<file path="config.mk">
export PLATFORM = ihp-sg13g2
export DESIGN_NAME = turtle_mem_dump
export DESIGN_NICKNAME = d
export VERILOG_FILES = /design/src/rtl/turtle_mem_dump_pkg.sv /design/src/rtl/turtle_mem_dump_tx_reg.sv /design/src/rtl/turtle_mem_dump.sv
export SDC_FILE = /design/constraint.sdc
export NUM_CORES = 1
export LEC_CHECK = 0
export BUFFER_PORTS_ARGS = -buffer_cell sg13g2_buf_4
export CAP_MARGIN = 10
export CORE_MARGIN = 35
export CORE_UTILIZATION = 55
export CTS_CLUSTER_SIZE = 4
export DETAILED_ROUTE_END_ITERATION = 6
export PLACE_DENSITY = 0.82
export RECOVER_POWER = 100
export SLEW_MARGIN = 20
export SYNTH_ARGS = -nofsm -noshare
export SYNTH_HDL_FRONTEND = slang
export SYNTH_SLANG_ARGS = --single-unit
</file>
<file path="constraint.sdc">
create_clock -name clk -period 3.3 [get_ports clk]
set_clock_uncertainty 0.15 [all_clocks]
set_input_delay 0.825 -clock clk [delete_from_list [all_inputs] [get_ports clk]]
set_output_delay 0.825 -clock clk [all_outputs]
set_load 0.05 [all_outputs]
</file>
<file path="src/rtl/turtle_mem_dump_pkg.sv">
// ============================================================================
// Module   : turtle_mem_dump_pkg
// Brief    : Shared turtle CPU dump types: FSM states, regions, frame header.
// Revision : 1.0 - initial release
// ============================================================================
`default_nettype none

package turtle_mem_dump_pkg;

    typedef enum logic [2:0] {
        IDLE      = 3'd0,
        SEND_HDR  = 3'd1,
        RD_REQ    = 3'd2,
        RD_WAIT   = 3'd3,
        SEND_BYTE = 3'd4,
        SEND_SUM  = 3'd5,
        FINISH    = 3'd6
    } dump_state_t;

    typedef enum logic {
        REGION_DMEM = 1'b0,
        REGION_RF   = 1'b1
    } dump_region_t;

    localparam logic [7:0] DUMP_HEADER_BYTE = 8'hA5;

endpackage

`default_nettype wire

</file>
<file path="src/rtl/turtle_mem_dump_tx_reg.sv">
// ============================================================================
// Module   : turtle_mem_dump_tx_reg
// Brief    : Valid/ready output holding register; data is frozen until accepted.
// Revision : 1.0 - initial release
// ============================================================================
`default_nettype none

module turtle_mem_dump_tx_reg #(
    parameter int WIDTH = 8
) (
    input  logic             clk,
    input  logic             rst,
    input  logic             i_load,
    input  logic [WIDTH-1:0] i_data,
    input  logic             i_ready,
    output logic [WIDTH-1:0] o_data,
    output logic             o_valid,
    output logic             o_accept
);

    assign o_accept = o_valid & i_ready;

    always_ff @(posedge clk or posedge rst) begin
        if (rst) begin
            o_data  <= '0;
            o_valid <= 1'b0;
        end else if (i_load) begin
            o_data  <= i_data;
            o_valid <= 1'b1;
        end else if (o_accept) begin
            o_valid <= 1'b0;
        end
    end

endmodule

`default_nettype wire

</file>
<file path="src/rtl/turtle_mem_dump.sv">
// ============================================================================
// Module   : turtle_mem_dump
// Brief    : Streams header, data memory, register file (and optional checksum
//            when TURTLE_MEM_DUMP_CHECKSUM_EN is defined) as a byte frame.
// Revision : 1.0 - initial release
// ============================================================================
`default_nettype none

module turtle_mem_dump
    import turtle_mem_dump_pkg::*;
#(
    parameter int         DMEM_ADDR_WIDTH = 8,
    parameter int         RF_DEPTH        = 16,
    parameter int         RF_ADDR_WIDTH   = $clog2(RF_DEPTH),
    parameter logic [7:0] HEADER_BYTE     = DUMP_HEADER_BYTE
) (
    input  logic                       clk,
    input  logic                       reset,
    input  logic                       start,
    output logic                       dmem_rd_en,
    output logic [DMEM_ADDR_WIDTH-1:0] dmem_rd_addr,
    input  logic [7:0]                 dmem_rd_data,
    output logic                       rf_rd_en,
    output logic [RF_ADDR_WIDTH-1:0]   rf_rd_addr,
    input  logic [7:0]                 rf_rd_data,
    output logic [7:0]                 tx_data,
    output logic                       tx_valid,
    input  logic                       tx_ready,
    output logic                       busy,
    output logic                       done
);

    // Extra index bit lets "last entry" be detected as index+1 == size.
    localparam int IDX_W = ((DMEM_ADDR_WIDTH > RF_ADDR_WIDTH) ? DMEM_ADDR_WIDTH : RF_ADDR_WIDTH) + 1;
    localparam logic [IDX_W-1:0] C_DMEM_SIZE = IDX_W'(2**DMEM_ADDR_WIDTH);
    localparam logic [IDX_W-1:0] C_RF_SIZE   = IDX_W'(RF_DEPTH);

    dump_state_t      r_state;
    dump_region_t     r_region;
    logic [IDX_W-1:0] r_index;
`ifdef TURTLE_MEM_DUMP_CHECKSUM_EN
    logic [7:0]       r_checksum;
`endif

    logic [IDX_W-1:0] w_index_nxt;
    logic             w_region_end;
    logic             w_accept;
    logic             w_load;
    logic [7:0]       w_load_data;

    assign w_index_nxt  = r_index + 1'b1;
    assign w_region_end = (r_region == REGION_DMEM) ? (w_index_nxt == C_DMEM_SIZE)
                                                    : (w_index_nxt == C_RF_SIZE);

    always_comb begin
        w_load      = 1'b0;
        w_load_data = 8'h00;
        case (r_state)
            IDLE: begin
                if (start) begin
                    w_load      = 1'b1;
                    w_load_data = HEADER_BYTE;
                end
            end
            RD_WAIT: begin
                w_load      = 1'b1;
                w_load_data = (r_region == REGION_DMEM) ? dmem_rd_data : rf_rd_data;
            end
`ifdef TURTLE_MEM_DUMP_CHECKSUM_EN
            SEND_BYTE: begin
                // Checksum byte must include the RF byte being accepted right now.
                if (w_accept && w_region_end && (r_region == REGION_RF)) begin
                    w_load      = 1'b1;
                    w_load_data = r_checksum + tx_data;
                end
            end
`endif
            default: ;
        endcase
    end

    turtle_mem_dump_tx_reg #(
        .WIDTH (8)
    ) u_tx_reg (
        .clk      (clk),
        .rst      (reset),
        .i_load   (w_load),
        .i_data   (w_load_data),
        .i_ready  (tx_ready),
        .o_data   (tx_data),
        .o_valid  (tx_valid),
        .o_accept (w_accept)
    );

    always_ff @(posedge clk or posedge reset) begin
        if (reset) begin
            r_state      <= IDLE;
            r_region     <= REGION_DMEM;
            r_index      <= '0;
            dmem_rd_en   <= 1'b0;
            dmem_rd_addr <= '0;
            rf_rd_en     <= 1'b0;
            rf_rd_addr   <= '0;
            busy         <= 1'b0;
            done         <= 1'b0;
        end else begin
            dmem_rd_en <= 1'b0;
            rf_rd_en   <= 1'b0;
            done       <= 1'b0;
            case (r_state)
                IDLE: begin
                    if (start) begin
                        r_state  <= SEND_HDR;
                        busy     <= 1'b1;
                        r_index  <= '0;
                        r_region <= REGION_DMEM;
                    end
                end
                SEND_HDR: begin
                    if (w_accept) begin
                        r_state      <= RD_REQ;
                        dmem_rd_en   <= 1'b1;
                        dmem_rd_addr <= '0;
                    end
                end
                RD_REQ:  r_state <= RD_WAIT;
                RD_WAIT: r_state <= SEND_BYTE;
                SEND_BYTE: begin
                    if (w_accept) begin
                        if (!w_region_end) begin
                            r_state <= RD_REQ;
                            r_index <= w_index_nxt;
                            if (r_region == REGION_DMEM) begin
                                dmem_rd_en   <= 1'b1;
                                dmem_rd_addr <= w_index_nxt[DMEM_ADDR_WIDTH-1:0];
                            end else begin
                                rf_rd_en   <= 1'b1;
                                rf_rd_addr <= w_index_nxt[RF_ADDR_WIDTH-1:0];
                            end
                        end else if (r_region == REGION_DMEM) begin
                            r_state    <= RD_REQ;
                            r_region   <= REGION_RF;
                            r_index    <= '0;
                            rf_rd_en   <= 1'b1;
                            rf_rd_addr <= '0;
                        end else begin
`ifdef TURTLE_MEM_DUMP_CHECKSUM_EN
                            r_state <= SEND_SUM;
`else
                            r_state <= FINISH;
                            busy    <= 1'b0;
                            done    <= 1'b1;
`endif
                        end
                    end
                end
`ifdef TURTLE_MEM_DUMP_CHECKSUM_EN
                SEND_SUM: begin
                    if (w_accept) begin
                        r_state <= FINISH;
                        busy    <= 1'b0;
                        done    <= 1'b1;
                    end
                end
`endif
                FINISH:  r_state <= IDLE;
                default: r_state <= IDLE;
            endcase
        end
    end

`ifdef TURTLE_MEM_DUMP_CHECKSUM_EN
    always_ff @(posedge clk or posedge reset) begin
        if (reset) begin
            r_checksum <= 8'h00;
        end else if ((r_state == IDLE) && start) begin
            r_checksum <= 8'h00;
        end else if (w_accept) begin
            r_checksum <= r_checksum + tx_data;
        end
    end
`endif

endmodule

`default_nettype wire

</file>
==> results of run 1 <==
==> cells in the final DEF, fill, tap and decap left out, types with 6 or more instances in the layout <==
| master | n |
|---|---|
| sg13g2_buf_4 | 25 |
| sg13g2_nand3_1 | 9 |
| sg13g2_buf_1 | 35 |
| sg13g2_a21oi_1 | 10 |
| sg13g2_nor2_1 | 14 |
| sg13g2_dfrbpq_1 | 38 |
| sg13g2_o21ai_1 | 27 |
| sg13g2_inv_1 | 14 |
| sg13g2_xor2_1 | 6 |
| sg13g2_and2_1 | 8 |
| sg13g2_nand2_1 | 29 |
==> stage by stage <==
stage / area [um^2] / setup slack (ns) / utilization (%) / instances
detailed placement: 3980 / 1.26 / 70.9 / 243
CTS: 4120 / 1.50 / 73.4 / 254
global route: 3920 / 1.21 / 69.7 / 254
global placement: 3980 / 1.32 / 70.9 / 243
finish: 3920 / 1.28 / 69.7 / 254
floorplan: 3380 / 1.46 / - / 199
==> power groups by stage <==
stage / combinational (mW) / clock, mW / sequential [mW]
2_1_floorplan: 0.134 / 0 / 0.829
3_3_place_gp: 0.296 / 0 / 0.762
3_5_place_dp: 0.305 / 0 / 0.764
4_1_cts: 0.305 / 0.206 / 0.758
5_1_grt: 0.292 / 0.222 / 0.760
6_report: 0.269 / 0.202 / 0.754
==> cells by family (layout without fill, tap and decap cells) <==
kind of cell | Yosys count | in the layout | synth area share, %
AND/OR/NAND/NOR | 84 | 84 | 21.8
XOR/XNOR | 7 | 7 | 3.01
buffers and inverters | 21 | 76 | 4.89
flip-flops | 38 | 38 | 55.1
multiplexers | 5 | 5 | 2.69
AO/OA/AOI/OAI | 44 | 44 | 12.5
==> routing by layer <==
layer	global-route usage (%)	up-vias	routed length, um
Metal5	0	-	7
Metal4	0	2	101
Metal3	6.49	26	2810
Metal2	11.4	710	4080
Metal1	-	807	-
==> state kept, by name, summed over array words and instances, names as in the netlist <==
| signal | flops |
|---|---|
| busy | 1 |
| u_tx_reg.o_valid | 1 |
| r_index | 9 |
| done | 1 |
| rf_rd_addr | 4 |
| r_region | 1 |
| rf_rd_en | 1 |
| dmem_rd_en | 1 |
| dmem_rd_addr | 8 |
| u_tx_reg.o_data | 8 |
| r_state | 3 |
==> critical path: stages <==
cell	delay [ns]
sg13g2_buf_1	0.08
sg13g2_nand2_1	0.15
sg13g2_nor3_1	0.37
sg13g2_a22oi_1	0.36
sg13g2_mux2_1	0.19
==> worst min path at each step <==
stage / end / slack [ns] / depth (start not counted)
floorplan: r_state[0]$_DFFE_PP0P_ / 0.12 / 1
global placement: dmem_rd_addr[7]$_DFFE_PP0P_ / 0.13 / 2
detailed placement: dmem_rd_addr[0]$_DFFE_PP0P_ / 0.14 / 2
CTS: dmem_rd_addr[0]$_DFFE_PP0P_ / 0.15 / 2
global route: u_tx_reg.o_data[3]$_DFFE_PP0P_ / 0.16 / 2
finish: dmem_rd_addr[0]$_DFFE_PP0P_ / 0.14 / 2
==> final cells by class <==
| type | instances | share of cell area, % |
|---|---|---|
| sequential | 38 | 47.5 |
| multi-input combinational | 140 | 34.0 |
| timing repair buffer | 53 | 13.2 |
| clock buffer | 9 | 3.34 |
| inverter | 12 | 1.67 |
| clock inverter | 2 | 0.278 |
==> out/metrics.cfg, run 1 <==
[cts]
clock_sink_count = 38
cts_root_buf = sg13g2_buf_4
cts_tree = done
cts-buffers-inserted = 9
ctsResizeCount = 0
insertion_delay_ns = 0.22
cts_htree_levels = 3
cts_hold_buf = 0
cts_setup_buffers = 0
ctsLongestPathBuffers = 2
clk_transition_reported_paths_ns = 0.04

[floorplanning]
placeableCoreArea_um2 = 5620
starting_density_of_the_core_pct = 60.1
die-area_um2 = 22000
chipHeight_um = 148
well_tap_count = 0
design.portCount = 45
fp-row-count = 19
die_x_um = 148

[grt]
grt_start_max_net_pins = 9
grt_first_pass_wirelength_um = 10600
globalRouteOverflowTotal = 0
grt_antenna_before_repair = 0
track_usage_pct = 4.35
first_global_vias = 1568

[power]
clkPwrFrac_pct = 16.5
peakVddDrop_mv = 2.30
internal_power_mw = 0.897
power.sequential.fraction_pct = 61.5
totalPowerFinal_mw = 1.22
switchingPower_mw = 0.328
power.share.combinational_pct = 22.0
switching_share_pct = 26.8
power.leakage_nw = 126
cellPowerDensity_nw_per_um2 = 313

[timing]
achievable-frequency_ghz = 0.495
fin_crit_sh_pct = 61.3
unrepaired_setup_endpoints_after_global_routing = no
worst_hold_slack_ns = 0.139
max_slew.worst_pin.slew_ns = 0.416
slew_viol_final = 0
post-route-min-period_ns = 2.02
setup_violations = 0
slew-limit-headroom_pct = 83.4
setup-tns-final_ns = 0
final-hold-violation-count = 0
fanout_violations = 0

[synthesis]
synth.largest_area_cell = sg13g2_dfrbpq_1
syn-mean-instance-area_um2 = 17.0
dominantRegCellSynth = sg13g2_dfrbpq_1
yosysUniqueCellTypes = 32
yosys.cell_count.top_type = sg13g2_dfrbpq_1
synth-warning-count = 1
seq_area_frac_synth_pct = 55.1
synth_top_cells_by_count = sg13g2_dfrbpq_1 (38), sg13g2_nand2_1 (29), sg13g2_o21ai_1 (27)
synth_area_um2 = 3380
syn_nets = 219
yosys_register_bits = 38
post_synth_inst_count = 199
ys_top_cells_by_area = sg13g2_dfrbpq_1 (55%), sg13g2_o21ai_1 (7.3%), sg13g2_nand2_1 (6.2%)
synth.top_cell.area_share_pct = 55.1

[routing]
totalWireLength_um = 7000
drc = 0
route.antenna.remaining_nets = 0
routed-via-count = 1545
initialDrtViolationCount = 53
route.detailed.wl_per_inst_um = 27.6
via_per_inst = 6.08
detail_route.first_pass.iterations = 4

[worst_setup_path]
r2r-end = rf_rd_addr[2]$_DFFE_PP0P_
timing.setup.critical_path_class = input port to register
cp_data_required_time_ns = 3.25
setup.reg_to_reg.worst_slack_ns = 1.74
path_max_fanout = 7
worst_setup_path_end_kind = register
crit_path_start_kind = input port
reg2regPathDepth = 4
cp_data_arrival_time_ns = 1.97
worstSetupEndpoint = rf_rd_addr[2]$_DFFE_PP0P_
critical_path.startpoint = tx_ready
reg2reg_from = u_tx_reg.o_valid$_DFFE_PP0P_

[run]
drv.max_cap_violation_count = 0

[worst_hold_path]
timing.hold.worst.start = dmem_rd_addr[0]$_DFFE_PP0P_
min_path_type = register to register

[finish]
drive_above_1_share_pct = 10.6
antenna-diode-count = 0
layout.area.seq_um2 = 1860
finish.net_count = 274
nFillCells = 276
area_occupied_by_multi_input_gates_um2 = 1330
area_growth_pct = 16.0

[place]
detailedPlacementHpwl_um = 5740
place_congestion = 0.487
io_buffer_count = 44

[run_status]
status = complete, no violations

Power figures use the tool's default switching activity.
==> run 2: changes to the inputs <==
--- a/config.mk
+++ b/config.mk
@@ -8,10 +8,10 @@
 export BUFFER_PORTS_ARGS = -buffer_cell sg13g2_buf_4
 export CAP_MARGIN = 10
 export CORE_MARGIN = 35
-export CORE_UTILIZATION = 55
+export CORE_UTILIZATION = 49
 export CTS_CLUSTER_SIZE = 4
 export DETAILED_ROUTE_END_ITERATION = 6
-export PLACE_DENSITY = 0.82
+export PLACE_DENSITY = 0.77
 export RECOVER_POWER = 100
 export SLEW_MARGIN = 20
 export SYNTH_ARGS = -nofsm -noshare
==> constraint.sdc (replaced) <==
create_clock -name clk -period 1.65 [get_ports clk]
set_clock_uncertainty 0.15 [all_clocks]
set_input_delay 0.4125 -clock clk [delete_from_list [all_inputs] [get_ports clk]]
set_output_delay 0.4125 -clock clk [all_outputs]
set_load 0.05 [all_outputs]
==> run 2 against run 1 <==
Sequential share of layout area decreased by 0.82 points. Worst setup slack got worse by 1.1 ns. Sequential power grew 98%. Highest routed layer unchanged. First-iteration DRC count grew 28%. Routed wire length fell by 2.0%. Final cell count up 2.8%. Die area up 6.4%. Register-to-register slack worse by 1.5 ns. Non-clock buffer count grew 7. Global-route usage decreased by 0.32 points. Clock-buffer cell count is the same. Design area up 1.8%.
==> out/metrics.cfg, run 2 (synthesis gave the netlist of run 1 again) <==
[timing]
fin_crit_sh_pct = 87.3
max_slew.worst_pin.slew_ns = 0.256  ; -0.159 ns
setup_violations = 0  ; unchanged
post-route-min-period_ns = 1.44
fanout_violations = 0  ; unchanged
slew-limit-headroom_pct = 89.8  ; +6.3 points
achievable-frequency_ghz = 0.694
unrepaired_setup_endpoints_after_global_routing = no
final-hold-violation-count = 0  ; unchanged
slew_viol_final = 0  ; unchanged
setup-tns-final_ns = 0  ; unchanged

[cts]
cts-buffers-inserted = 9  ; unchanged
ctsLongestPathBuffers = 2  ; unchanged
cts_htree_levels = 3  ; unchanged
insertion_delay_ns = 0.22  ; about the same
cts_tree = done
cts_root_buf = sg13g2_buf_4
cts_setup_buffers = 0  ; unchanged
ctsResizeCount = 0  ; unchanged
cts_hold_buf = 0  ; unchanged
clock_sink_count = 38  ; unchanged
clk_transition_reported_paths_ns = 0.04  ; about the same

[floorplanning]
fp-row-count = 21  ; +2
design.portCount = 45  ; unchanged
placeableCoreArea_um2 = 6550  ; +17%
well_tap_count = 0  ; unchanged
starting_density_of_the_core_pct = 51.5  ; -8.6 points
die_x_um = 153  ; +3.1%
die-area_um2 = 23400  ; +6.4%
chipHeight_um = 153  ; +3.1%

[power]
peakVddDrop_mv = 3.69  ; +60%
cellPowerDensity_nw_per_um2 = 612  ; +96%
power.leakage_nw = 178  ; +41%

[run]
drv.max_cap_violation_count = 0  ; unchanged

[grt]
grt_busiest_layer = Metal2
grt_start_max_net_pins = 9  ; unchanged
use_metal3_pct = 5.74  ; -0.74 points
global_route.usage.metal4_pct = 0  ; unchanged
grt_first_pass_wirelength_um = 10700  ; +0.61%
grt.metal2_usage_pct = 10.9  ; -0.54 points
track_usage_pct = 4.03  ; -0.32 points
first_global_vias = 1586  ; +1.1%
globalRouteOverflowTotal = 0  ; unchanged
grt_antenna_before_repair = 0  ; unchanged

[routing]
initialDrtViolationCount = 68  ; +28%
totalWireLength_um = 6860  ; -2.0%
route.detailed.wl_per_inst_um = 26.3  ; -4.6%
routed-via-count = 1529  ; -1.0%
via_per_inst = 5.86  ; -3.7%
drc = 0  ; unchanged
detail_route.first_pass.iterations = 4  ; unchanged
route.antenna.remaining_nets = 0  ; unchanged

[worst_setup_path]
crit_path_start_kind = register
crit_buf_inv = 1  ; unchanged
cp_data_arrival_time_ns = 1.39  ; -0.58 ns
slowest_delay_ns = 0.26  ; -0.11 ns
critical_path_cell_sequence = nand2_1 -> nor3_1 -> nor2b_1 -> a22oi_1 -> buf_1 -> mux2_1
cp_slowest_cell = sg13g2_dfrbpq_1
timing.setup.critical_path_class = register to register
critical-path-top-delay-family = simple AND/OR/NAND/NOR gates
worst_setup_path_end_kind = register
cp_data_required_time_ns = 1.60  ; -1.65 ns
path_max_fanout = 6  ; -1

[worst_hold_path]
min_path_type = register to register

[finish]
drive_above_1_share_pct = 11.1  ; +0.48 points
antenna-diode-count = 0  ; unchanged
layout_common_cells = sg13g2_buf_1 (41), sg13g2_dfrbpq_1 (38), sg13g2_nand2_1 (30)
largest_reg_flops = 9  ; unchanged
largest_registers = r_index x9, dmem_rd_addr x8, u_tx_reg.o_data x8
post-route-util_pct = 60.8  ; -8.9 points
area_growth_pct = 18.0
mostFrequentLayoutCell = sg13g2_buf_1
nFillCells = 365  ; +32%
top_register = r_index
finish.net_count = 281  ; +2.6%

[place]
place_congestion = 0.495  ; +1.6%
detailedPlacementHpwl_um = 5580  ; -2.7%
io_buffer_count = 44  ; unchanged

[run_status]
status = complete, no violations

[run 2: power by group]
| group | switching, mW | internal (mW) |
|---|---|---|
| Sequential | 0.0597 | 1.43 |
| Clock | 0.200 | 0.203 |
| Combinational | 0.379 | 0.162 |
| Total | 0.639 | 1.80 |
[run 2: layer usage]
| metal | up-vias | routed length [um] |
|---|---|---|
| Metal5 | - | 32 |
| Metal3 | 18 | 2550 |
| Metal4 | 6 | 29 |
| Metal2 | 683 | 4250 |
| Metal1 | 822 | - |
[run 2: cell type report]
| cell class | instances | area [um^2] | area share, % |
|---|---|---|---|
| Clock buffer | 9 | 131 | 3.28 |
| Timing Repair Buffer | 60 | 573 | 14.4 |
| Inverter | 12 | 65.3 | 1.64 |
| Sequential cell | 38 | 1860 | 46.7 |
| Multi-Input combinational cell | 140 | 1340 | 33.7 |
| Clock inverter | 2 | 10.9 | 0.273 |
[run 2: worst min-delay path: cells and delay by family, from the launching register on]
kind	cells	cell delay (ns)
DFF	1	0.18
AOI/OAI and AO/OA	1	0.04
and+or+nand+nor	1	0.04
[run 2: stage by stage]
step | area (um^2) | total power, mW | std cells | setup slack [ns] | hold slack (ns)
floorplan | 3380 | 1.93 | 199 | 0.219 | 0.121
global placement | 4050 | 2.13 | 250 | 0.140 | 0.126
detailed placement | 4050 | 2.14 | 250 | 0.116 | 0.129
CTS | 4190 | 2.54 | 261 | 0.255 | 0.141
global route | 3980 | 2.55 | 261 | 0.122 | 0.151
finish | 3980 | 2.44 | 261 | 0.209 | 0.134
[run 2: worst paths after layout]
check | start | endpoint | slack (ns) | cells after the start
max | r_index[1]$_DFFE_PP0P_ | rf_rd_addr[3]$_DFFE_PP0P_ | 0.21 | 6
max in group asynchronous | reset | dmem_rd_addr[5]$_DFFE_PP0P_ | 0.35 | 4
min reg2reg | u_tx_reg.o_data[4]$_DFFE_PP0P_ | u_tx_reg.o_data[4]$_DFFE_PP0P_ | 0.13 | 2
min in group asynchronous | reset | u_tx_reg.o_data[0]$_DFFE_PP0P_ | 0.48 | 2
min | u_tx_reg.o_data[4]$_DFFE_PP0P_ | u_tx_reg.o_data[4]$_DFFE_PP0P_ | 0.13 | 2
max reg2reg | r_index[1]$_DFFE_PP0P_ | rf_rd_addr[3]$_DFFE_PP0P_ | 0.21 | 6
==> run 3: changes to the inputs <==
--- a/config.mk
+++ b/config.mk
@@ -5,15 +5,16 @@
 export SDC_FILE = /design/constraint.sdc
 export NUM_CORES = 1
 export LEC_CHECK = 0
-export BUFFER_PORTS_ARGS = -buffer_cell sg13g2_buf_4
 export CAP_MARGIN = 10
 export CORE_MARGIN = 35
-export CORE_UTILIZATION = 49
+export CORE_UTILIZATION = 55
 export CTS_CLUSTER_SIZE = 4
 export DETAILED_ROUTE_END_ITERATION = 6
+export DONT_BUFFER_PORTS = 1
 export PLACE_DENSITY = 0.77
 export RECOVER_POWER = 100
 export SLEW_MARGIN = 20
 export SYNTH_ARGS = -nofsm -noshare
 export SYNTH_HDL_FRONTEND = slang
 export SYNTH_SLANG_ARGS = --single-unit
+export TNS_END_PERCENT = 5
==> run 3 against run 2 <==
Routed wire length fell by 4.5%. Non-clock buffer count down 48. Design area shrank 12%. First-iteration DRC count up 4.4%. Clock-buffer cell count stayed put.
==> out/metrics.cfg, run 3 (synthesis gave the netlist of run 1 again) <==
[run_status]
status = complete, no violations

[routing]
routed-via-count = 1397  ; -8.6%
route.antenna.remaining_nets = 0  ; unchanged
totalWireLength_um = 6550  ; -4.5%
route.detailed.wl_per_inst_um = 30.8  ; +17%
metal4_wirelength_um = 213  ; +630%
drc = 0  ; unchanged
wl_metal3_um = 2600  ; +1.9%
initialDrtViolationCount = 71  ; +4.4%
detail_route.first_pass.iterations = 4  ; unchanged
wire_length_on_metal2_um = 3740  ; -12%
via_per_inst = 6.56  ; +12%

[finish]
area_growth_pct = 3.71
largest_registers = r_index x9, dmem_rd_addr x8, u_tx_reg.o_data x8
mostFrequentLayoutCell = sg13g2_dfrbpq_1
largest_reg_flops = 9  ; unchanged
finish.net_count = 233  ; -17%
layout_common_cells = sg13g2_dfrbpq_1 (38), sg13g2_nand2_1 (29), sg13g2_o21ai_1 (27)
drive_above_1_share_pct = 5.63  ; -5.5 points
top_register = r_index
antenna-diode-count = 0  ; unchanged
fin_cells = 213  ; -18%

[floorplanning]
fp-row-count = 19  ; -9.5%
starting_density_of_the_core_pct = 60.1  ; +8.6 points
design.portCount = 45  ; unchanged
die_x_um = 148  ; -3.0%
chipHeight_um = 148  ; -3.0%
well_tap_count = 0  ; unchanged
die-area_um2 = 22000  ; -6.0%
placeableCoreArea_um2 = 5620  ; -14%

[worst_hold_path]
min_path_type = input port to register
timing.hold.worst_endpoint = u_tx_reg.o_valid$_DFFE_PP0P_
timing.hold.worst.start = tx_ready
min_path_cells = 1  ; -1

[place]
place_congestion = 0.488  ; -1.4%
detailedPlacementHpwl_um = 5400  ; -3.3%
placed_cells = 202  ; -19%
io_buffer_count = 0  ; -100%

[timing]
final-hold-violation-count = 0  ; unchanged
setup-tns-final_ns = 0  ; unchanged
achievable-frequency_ghz = 0.671  ; -3.4%
fanout_violations = 0  ; unchanged
fin_crit_sh_pct = 90.4  ; +3.0 points
slew_viol_final = 0  ; unchanged
slew-limit-headroom_pct = 87.3  ; -2.5 points
setup_violations = 0  ; unchanged
unrepaired_setup_endpoints_after_global_routing = no
post-route-min-period_ns = 1.49  ; +0.0501 ns
max_slew.worst_pin.slew_ns = 0.319  ; +0.0628 ns

[grt]
first_global_vias = 1444  ; -9.0%
globalRouteOverflowTotal = 0  ; unchanged
grt_antenna_before_repair = 0  ; unchanged
grt_first_pass_wirelength_um = 9880  ; -7.4%
grt_start_max_net_pins = 9  ; unchanged
track_usage_pct = 4.12  ; +0.096 points

[cts]
cts_htree_levels = 3  ; unchanged
insertion_delay_ns = 0.22  ; about the same
clk_transition_reported_paths_ns = 0.04  ; about the same
ctsLongestPathBuffers = 2  ; unchanged
cts_root_buf = sg13g2_buf_4
clock_sink_count = 38  ; unchanged
cts_tree = done
ctsResizeCount = 0  ; unchanged
cts-buffers-inserted = 9  ; unchanged
cts_setup_buffers = 0  ; unchanged
cts_hold_buf = 0  ; unchanged

[worst_setup_path]
r2r-end = rf_rd_addr[3]$_DFFE_PP0P_
cp_data_arrival_time_ns = 1.45  ; +0.06 ns
cp_slowest_cell = sg13g2_and4_1
reg2regPathDepth = 4  ; -2
path_max_fanout = 8  ; +2
critical_path_cell_sequence = and4_1 -> nand3_1 -> a22oi_1 -> mux2_1
timing.setup.critical_path_class = register to register
reg2reg_from = r_index[0]$_DFFE_PP0P_
slowest_delay_ns = 0.29  ; +0.03 ns
setup.reg_to_reg.worst_slack_ns = 0.16  ; -0.05 ns
worst_setup_path_end_kind = register
crit_path_start_kind = register
cp_data_required_time_ns = 1.60  ; about the same

[power]
power.leakage_nw = 144  ; -19%
cellPowerDensity_nw_per_um2 = 680  ; +11%
totalPowerFinal_mw = 2.38  ; -2.3%
peakVddDrop_mv = 2.61  ; -29%

[run]
drv.max_cap_violation_count = 0  ; unchanged

==> run 3: worst max-delay path by stage <==
stage	startpoint	endpoint	cells past startpoint
4_1_cts	r_index[0]$_DFFE_PP0P_	rf_rd_addr[0]$_DFFE_PP0P_	4
5_1_grt	r_index[4]$_DFFE_PP0P_	rf_rd_addr[3]$_DFFE_PP0P_	5
6_report	r_index[0]$_DFFE_PP0P_	rf_rd_addr[3]$_DFFE_PP0P_	4
3_5_place_dp	r_index[0]$_DFFE_PP0P_	rf_rd_addr[3]$_DFFE_PP0P_	4
3_3_place_gp	r_index[0]$_DFFE_PP0P_	rf_rd_addr[2]$_DFFE_PP0P_	4
2_1_floorplan	reset	busy$_DFFE_PP0P_	1
==> run 3: power breakdown <==
part | switching (mW) | total (mW) | internal, mW
clock network | 0.197 | 0.400 | 0.203
registers | 0.225 | 1.66 | 1.44
logic | 0.212 | 0.322 | 0.109
==> run 3: stage by stage <==
stage / hold slack (ns) / instance area, um^2 / setup WS [ns] / utilization, %
CTS: 0.106 / 3530 / 0.164 / 62.7
global route: 0.0910 / 3500 / 0.0801 / 62.3
finish: 0.112 / 3500 / 0.159 / 62.3
floorplan: 0.121 / 3380 / 0.219 / -
detailed placement: 0.158 / 3380 / 0.173 / 60.2
global placement: 0.131 / 3380 / 0.208 / 60.2
==> run 3: cell type report <==
type | instances | area, um^2
fillers | 308 | 2120
flip-flops and latches | 38 | 1860
multi-input cells | 140 | 1350
clock buffers | 9 | 131
repair buffers | 12 | 87.1
inverters | 12 | 65.3
clock inverters | 2 | 10.9
==> run 3: critical path, delay by kind of cell, from the launching register on <==
family	cells	cell delay (ns)
mux	1	0.22
compound gates	1	0.28
simple gates	2	0.44
flops	1	0.28
==> run 3: layer usage <==
metal   up-vias  global-route usage [%]  share of wire, %
Metal5        -                       0                 0
Metal4        0                       0               3.3
Metal3       37                    6.12                40
Metal2      632                    10.9                57
Metal1      728                       -                 -
